`src/rtl/regfile_pkg.sv`:
```
// regfile_pkg: shared constants for the integer (and future FP) register files.
//   REG_ZERO        architecturally hardwired zero register index
//   DEFAULT_DATA_W  default register width
//   DEFAULT_ADDR_W  default register address width
//   TRACE_PC_W      width of the per-write-port instruction address used by trace
package regfile_pkg;

   localparam int unsigned DEFAULT_DATA_W = 32;
   localparam int unsigned DEFAULT_ADDR_W = 5;
   localparam int unsigned REG_ZERO       = 0;
   localparam int unsigned TRACE_PC_W     = 32;

endpackage : regfile_pkg

```
`src/rtl/regfile_scoreboard.sv`:
```
// regfile_scoreboard: per-register pending bits for hazard detection.
//   clk         rising-edge clock
//   reset       synchronous, active-low
//   alloc_en    issuing instruction reserves alloc_addr as its destination
//   alloc_addr  destination being reserved
//   flush       clear every pending bit (pipeline squash), alloc ignored
//   wr_en       writeback enables, one per write port
//   wr_addr     writeback addresses, packed, port 0 in the LSBs
//   rd_addr     read addresses, packed, port 0 in the LSBs
//   rd_busy     read register has an outstanding producer (combinational)
module regfile_scoreboard
   import regfile_pkg::*;
#(
   parameter int unsigned ADDR_W = DEFAULT_ADDR_W,
   parameter int unsigned NUM_RD = 2,
   parameter int unsigned NUM_WR = 1
) (
   input  logic                     clk,
   input  logic                     reset,
   input  logic                     alloc_en,
   input  logic [ADDR_W-1:0]        alloc_addr,
   input  logic                     flush,
   input  logic [NUM_WR-1:0]        wr_en,
   input  logic [NUM_WR*ADDR_W-1:0] wr_addr,
   input  logic [NUM_RD*ADDR_W-1:0] rd_addr,
   output logic [NUM_RD-1:0]        rd_busy
);

   localparam int unsigned NUM_REGS = 1 << ADDR_W;

   logic [NUM_REGS-1:0] pend;
   logic [NUM_REGS-1:0] pend_next;

   // Pending state register
   always_ff @(posedge clk) begin
      if (!reset) begin
         pend <= '0;
      end else begin
         pend <= pend_next;
      end
   end

   // Next-state: flush beats alloc, alloc beats writeback clear
   always_comb begin
      pend_next = pend;
      if (flush) begin
         pend_next = '0;
      end else begin
         for (int w = 0; w < NUM_WR; w++) begin
            if (wr_en[w] && (wr_addr[w*ADDR_W +: ADDR_W] != ADDR_W'(REG_ZERO))) begin
               pend_next[wr_addr[w*ADDR_W +: ADDR_W]] = 1'b0;
            end
         end
         // A new producer supersedes a writeback of the old one in the same cycle
         if (alloc_en && (alloc_addr != ADDR_W'(REG_ZERO))) begin
            pend_next[alloc_addr] = 1'b1;
         end
      end
      pend_next[REG_ZERO] = 1'b0;
   end

   // Busy unless the producer is writing back this very cycle (value is bypassed)
   always_comb begin
      logic [ADDR_W-1:0] ra;
      logic              wr_hit;
      rd_busy = '0;
      ra      = '0;
      wr_hit  = 1'b0;
      for (int p = 0; p < NUM_RD; p++) begin
         ra     = rd_addr[p*ADDR_W +: ADDR_W];
         wr_hit = 1'b0;
         for (int w = 0; w < NUM_WR; w++) begin
            if (wr_en[w] && (wr_addr[w*ADDR_W +: ADDR_W] == ra)) begin
               wr_hit = 1'b1;
            end
         end
         rd_busy[p] = pend[ra] & ~wr_hit;
      end
   end

endmodule : regfile_scoreboard

```
`src/rtl/regfile_mp.sv`:
```
// regfile_mp: multi-port GPR file with same-cycle write bypass and pending scoreboard.
//   clk         rising-edge clock
//   reset       synchronous, active-low
//   rd_addr     read addresses, packed, port 0 in the LSBs
//   rd_data     read data, combinational, bypassed from same-cycle writes
//   rd_busy     read register has an outstanding producer
//   wr_en       write enables (higher port index wins on address conflict)
//   wr_addr     write addresses, packed
//   wr_data     write data, packed
//   wr_pc       instruction address per write port, trace only
//   alloc_en    reserve alloc_addr as a pending destination
//   alloc_addr  destination being reserved
//   flush       clear all pending bits
module regfile_mp
   import regfile_pkg::*;
#(
   parameter int unsigned DATA_W = DEFAULT_DATA_W,
   parameter int unsigned ADDR_W = DEFAULT_ADDR_W,
   parameter int unsigned NUM_RD = 2,
   parameter int unsigned NUM_WR = 1,
   parameter int unsigned TRACE  = 1
) (
   input  logic                         clk,
   input  logic                         reset,
   input  logic [NUM_RD*ADDR_W-1:0]     rd_addr,
   output logic [NUM_RD*DATA_W-1:0]     rd_data,
   output logic [NUM_RD-1:0]            rd_busy,
   input  logic [NUM_WR-1:0]            wr_en,
   input  logic [NUM_WR*ADDR_W-1:0]     wr_addr,
   input  logic [NUM_WR*DATA_W-1:0]     wr_data,
   input  logic [NUM_WR*TRACE_PC_W-1:0] wr_pc,
   input  logic                         alloc_en,
   input  logic [ADDR_W-1:0]            alloc_addr,
   input  logic                         flush
);

   localparam int unsigned NUM_REGS = 1 << ADDR_W;

   logic [DATA_W-1:0] regs [NUM_REGS];
   logic [NUM_WR-1:0] wr_win;

   // A write is effective when enabled, nonzero, and not overridden by a higher port
   always_comb begin
      wr_win = '0;
      for (int w = 0; w < NUM_WR; w++) begin
         wr_win[w] = wr_en[w] && (wr_addr[w*ADDR_W +: ADDR_W] != ADDR_W'(REG_ZERO));
         for (int j = w + 1; j < NUM_WR; j++) begin
            if (wr_en[j] && (wr_addr[j*ADDR_W +: ADDR_W] == wr_addr[w*ADDR_W +: ADDR_W])) begin
               wr_win[w] = 1'b0;
            end
         end
      end
   end

   // Storage array; register 0 is never written so it stays at its reset value
   always_ff @(posedge clk) begin
      if (!reset) begin
         for (int i = 0; i < NUM_REGS; i++) begin
            regs[i] <= '0;
         end
      end else begin
         for (int w = 0; w < NUM_WR; w++) begin
            if (wr_win[w]) begin
               regs[wr_addr[w*ADDR_W +: ADDR_W]] <= wr_data[w*DATA_W +: DATA_W];
            end
         end
      end
   end

   // Read muxes: zero register, then highest matching write port, then storage
   always_comb begin
      logic [ADDR_W-1:0] ra;
      logic [DATA_W-1:0] rv;
      rd_data = '0;
      ra      = '0;
      rv      = '0;
      for (int p = 0; p < NUM_RD; p++) begin
         ra = rd_addr[p*ADDR_W +: ADDR_W];
         rv = regs[ra];
         for (int w = 0; w < NUM_WR; w++) begin
            if (wr_en[w] && (wr_addr[w*ADDR_W +: ADDR_W] == ra)) begin
               rv = wr_data[w*DATA_W +: DATA_W];
            end
         end
         if (ra == ADDR_W'(REG_ZERO)) begin
            rv = '0;
         end
         rd_data[p*DATA_W +: DATA_W] = rv;
      end
   end

   regfile_scoreboard #(
      .ADDR_W (ADDR_W),
      .NUM_RD (NUM_RD),
      .NUM_WR (NUM_WR)
   ) u_scoreboard (
      .clk        (clk),
      .reset      (reset),
      .alloc_en   (alloc_en),
      .alloc_addr (alloc_addr),
      .flush      (flush),
      .wr_en      (wr_en),
      .wr_addr    (wr_addr),
      .rd_addr    (rd_addr),
      .rd_busy    (rd_busy)
   );

   // Simulation-only commit trace, one line per effective write
`ifndef SYNTHESIS
   if (TRACE != 0) begin : g_trace
      always_ff @(posedge clk) begin
         if (reset) begin
            for (int w = 0; w < NUM_WR; w++) begin
               if (wr_win[w]) begin
                  $display("%d@%08h: $%d <= %08h", $time,
                           wr_pc[w*TRACE_PC_W +: TRACE_PC_W],
                           wr_addr[w*ADDR_W +: ADDR_W],
                           wr_data[w*DATA_W +: DATA_W]);
               end
            end
         end
      end
   end else begin : g_no_trace
      logic unused_pc;
      assign unused_pc = ^wr_pc;
   end
`else
   logic unused_pc;
   assign unused_pc = ^wr_pc;
`endif

endmodule : regfile_mp
```
`config.mk`:
```
export PLATFORM = ihp-sg13g2
export DESIGN_NAME = regfile_mp
export DESIGN_NICKNAME = d
export VERILOG_FILES = /design/src/rtl/regfile_pkg.sv /design/src/rtl/regfile_scoreboard.sv /design/src/rtl/regfile_mp.sv
export SDC_FILE = /design/constraint.sdc
export NUM_CORES = 2
export LEC_CHECK = 0
export ABC_AREA = 1
export BUFFER_PORTS_ARGS = -buffer_cell sg13g2_buf_2
export CORE_MARGIN = 25
export CORE_UTILIZATION = 60
export CTS_CLUSTER_SIZE = 8
export DETAILED_ROUTE_END_ITERATION = 10
export PLACE_DENSITY = 0.77
export SLEW_MARGIN = 20
export SYNTH_ARGS = -nofsm -noshare
export SYNTH_HDL_FRONTEND = slang
export SYNTH_SLANG_ARGS = --single-unit
```
`constraint.sdc`:
```
create_clock -name clk -period 1.5 [get_ports clk]
set_input_delay 0.15 -clock clk [delete_from_list [all_inputs] [get_ports clk]]
set_output_delay 0.15 -clock clk [all_outputs]
set_load 0.02 [all_outputs]
```
==> impl_metrics.ini <==
[status]
run_status = complete, but fails checks
violations = fanout limit, setup timing

[die]
dieArea_um2 = 235200
tap_cells = 0
initial_core_util_pct = 60.64
io_pins = 155
num_rows = 114
die_w_um = 484.9
die-height_um = 484.9
placeableCoreArea_um2 = 187200

[worst_setup_path]
crit_slowest_cell = dfrbpq_2
reg2reg_slack_ns = -0.39
worstSetupPathType = register to register
r2r_cells = 21
critPathMaxFanout = 2
cp_slowest_stage_delay_ns = 0.19
rr_endpoint = regs[23][0]
cp_common_cell = buf_1
cp.arrival_ns = 2.18
crit_path_start_kind = register
end_kind = register
reg2reg_from = regs[23][0]
required_ns = 1.79
crit_chain = inv_4, buf_1, buf_1, buf_1, buf_1, buf_1, buf_1, buf_1, buf_1, buf_1, buf_1, buf_1, buf_1, buf_1, buf_1, buf_2, buf_1, buf_1, buf_1, buf_1, o21ai_1

[timing]
worst-slew-pin-transition_ns = 0.4729
drv_fanout = 1
rsz0062_at_grt = yes
setup_ws_ns = -0.3944
finalHoldViolations = 0
finalSetupViolations = 68
maxSlewHeadroom_pct = 81.14
min_period_ns = 1.894
clock-skew-final_ns = 0
post-route-period-util_pct = 126.3
drv_slew = 0
fmax_mhz = 527.9

[min_path]
hold-path-endpoint = regs[11][30]
hp-start = wr_data[30]
hold-path-cell-count = 4
hold_class = input port to register

[yosys]
yosysWarnings = 1
ys_seq_area_share_pct = 44.16
ys_seq_elements = 1023
synth.cell_area_um2 = 113500
avgSynthCellArea_um2 = 13.79
ys_top_cells_by_area = dfrbpq_1 44%, o21ai_1 13%, nand2_1 11%, a21oi_1 6.6%, inv_1 4.6%
synthCells = 8230
synth_top_area_share_pct = 44.16
synth_top_area_cell = dfrbpq_1
ys_types = 32

[drt]
wl_mm = 394.6
wl_metal4_mm = 67.83
vias = 73630
metal3_wirelength_mm = 164.5
ant_nets = 0
drtPass1Iterations = 6
drc = 0
drt-initial-drc-count = 9540
wl_metal2_mm = 155.3
viasPerCell = 6.983
avgRoutedWirePerCell_um = 37.42

[clocking]
clk_pin_slew_ns = 0.03
h-tree-depth = 5
clock_latency_ns = 0.41
cts_buffers = 177
cts.sink_count = 1023
cts_tree = done
clock_path_buffers = 4
cts-root-buf = buf_16

[place]
io_buffer_count = 122
gp_congestion = 0.5956
place_ws_ns = -0.6746
dp_hpwl_mm = 281.4

[grt]
antenna_found_initial = 0
grt_max_degree = 17
grtUsageTotal_pct = 19.81
grt-ovfl-total = 0
grt_pass1_vias = 64730
grt_pass1_wl_mm = 531.8

[pwr]
ir_drop_v = 0.02720
p_leak_nw = 3817
fin_total_pwr_mw = 71.69
power_density_nw_per_um2 = 482.0

[cells_and_area]
final_layout_size_suffix_gt1_share_pct = 22.86
syn2layout_area_growth_pct = 31.03
n_fill_cell = 6880
fin_util_pct = 79.45
layout.nets = 10630
antenna_cells = 0

[run]
cap_violations = 0
routing by layer:
| metal | global-route usage (%) | part of all wire [%] |
|---|---|---|
| Metal2 | 44.58 | 39 |
| Metal3 | 31.39 | 42 |
| Metal4 | 4.415 | 17 |
| Metal5 | 0.4598 | 1.8 |
power by group:
group / switching [mW] / total [mW] / internal (mW)
Sequential: 0.0985 / 37.3 / 37.2
Clock: 9.13 / 26.3 / 17.2
Combinational: 4.89 / 8.03 / 3.14
Total: 14.1 / 71.7 / 57.6
cell usage after synthesis (all sizes together):
library cell,instances
o21ai,1601
xnor2,1
nand4,1
a21o,18
nor4,4
inv,982
or2,1
a21oi,824
dfrbpq,1023
a22oi,269
nor2,166
and2,2
nand2b,9
nor3,51
nor2b,4
nand2,1913
tiehi,1
xor2,3
a221oi,1
nand3,564
buf,792
cell families (layout without fill, tap and decap cells):
| kind of cell | count (synthesis) | count (layout) | synth area share (%) |
|---|---|---|---|
| AOI/OAI and AO/OA | 2713 | 2713 | 22.17 |
| xor gates and xnor gates | 4 | 4 | 0.05116 |
| buffers and inverters | 1774 | 3066 | 14.56 |
| DFF | 1023 | 1023 | 44.16 |
| other | 1 | 1023 | 0.006395 |
| and+or+nand+nor | 2715 | 2715 | 19.05 |
worst max-delay path: cells and delay by family (launching register included):
family | cells | cell delay (ns)
flops | 1 | 0.19
buf+inv | 20 | 1.47
compound gates | 1 | 0.08
worst max path at each step:
stage / from / to
after floorplan: rd_addr[0] / rd_data[25]
after global placement: rd_addr[0] / rd_data[14]
after detailed placement: rd_addr[0] / rd_data[14]
after CTS: regs[14][18] / rd_data[18]
after global routing: regs[23][0] / regs[23][0]
final: regs[23][0] / regs[23][0]
cell usage in the layout, fill, tap and decap left out, types with 88 or more instances in the layout:
master,synthesis,layout
o21ai_1,1601,1601
nand2_1,1759,1518
tiehi,1,1023
dfrbpq_1,1023,886
buf_1,157,790
inv_1,958,747
nand3_1,564,564
a21oi_1,823,563
buf_8,188,485
nand2_2,154,395
buf_2,241,310
a22oi_1,269,269
buf_16,11,265
a21oi_2,1,261
buf_4,195,205
inv_2,11,193
dfrbpq_2,0,137
nor2_1,155,88
stage by stage:
step	instances	hold WS [ns]	setup TNS [ns]	cell area [um^2]
6_report	10540	0.1159	-9.532	148700
5_1_grt	10540	0.02910	-15.87	148700
4_1_cts	10430	0.004070	-7.532	145400
3_5_place_dp	10050	0.2814	-26.09	130700
3_3_place_gp	10040	0.2773	-21.30	130700
2_1_floorplan	9252	0.2673	0	120900
registers in the layout (all words and copies together) (netlist names):
signal,flops
regs,992
u_scoreboard.pend,31
timing repair:
item,in CTS,in global routing
resized for setup,909,488
setup buffers,195,136
setup endpoints to repair,66,69
pin swaps,372,389
endpoints found under the hold margin,71,0
hold buffers,28,0
layout make-up:
type / count / area (um^2) / share of cell area (%)
tie cells: 1023 / 7425 / 4.992
inverters: 982 / 5975 / 4.017
multi-input cells: 5432 / 49520 / 33.29
clock buffers: 177 / 8029 / 5.398
flip-flops and latches: 1023 / 50360 / 33.86
repair buffers: 1906 / 27410 / 18.43
clock inverters: 1 / 5.443 / 0.003660
No activity file was read; power rests on OpenSTA's default activity.
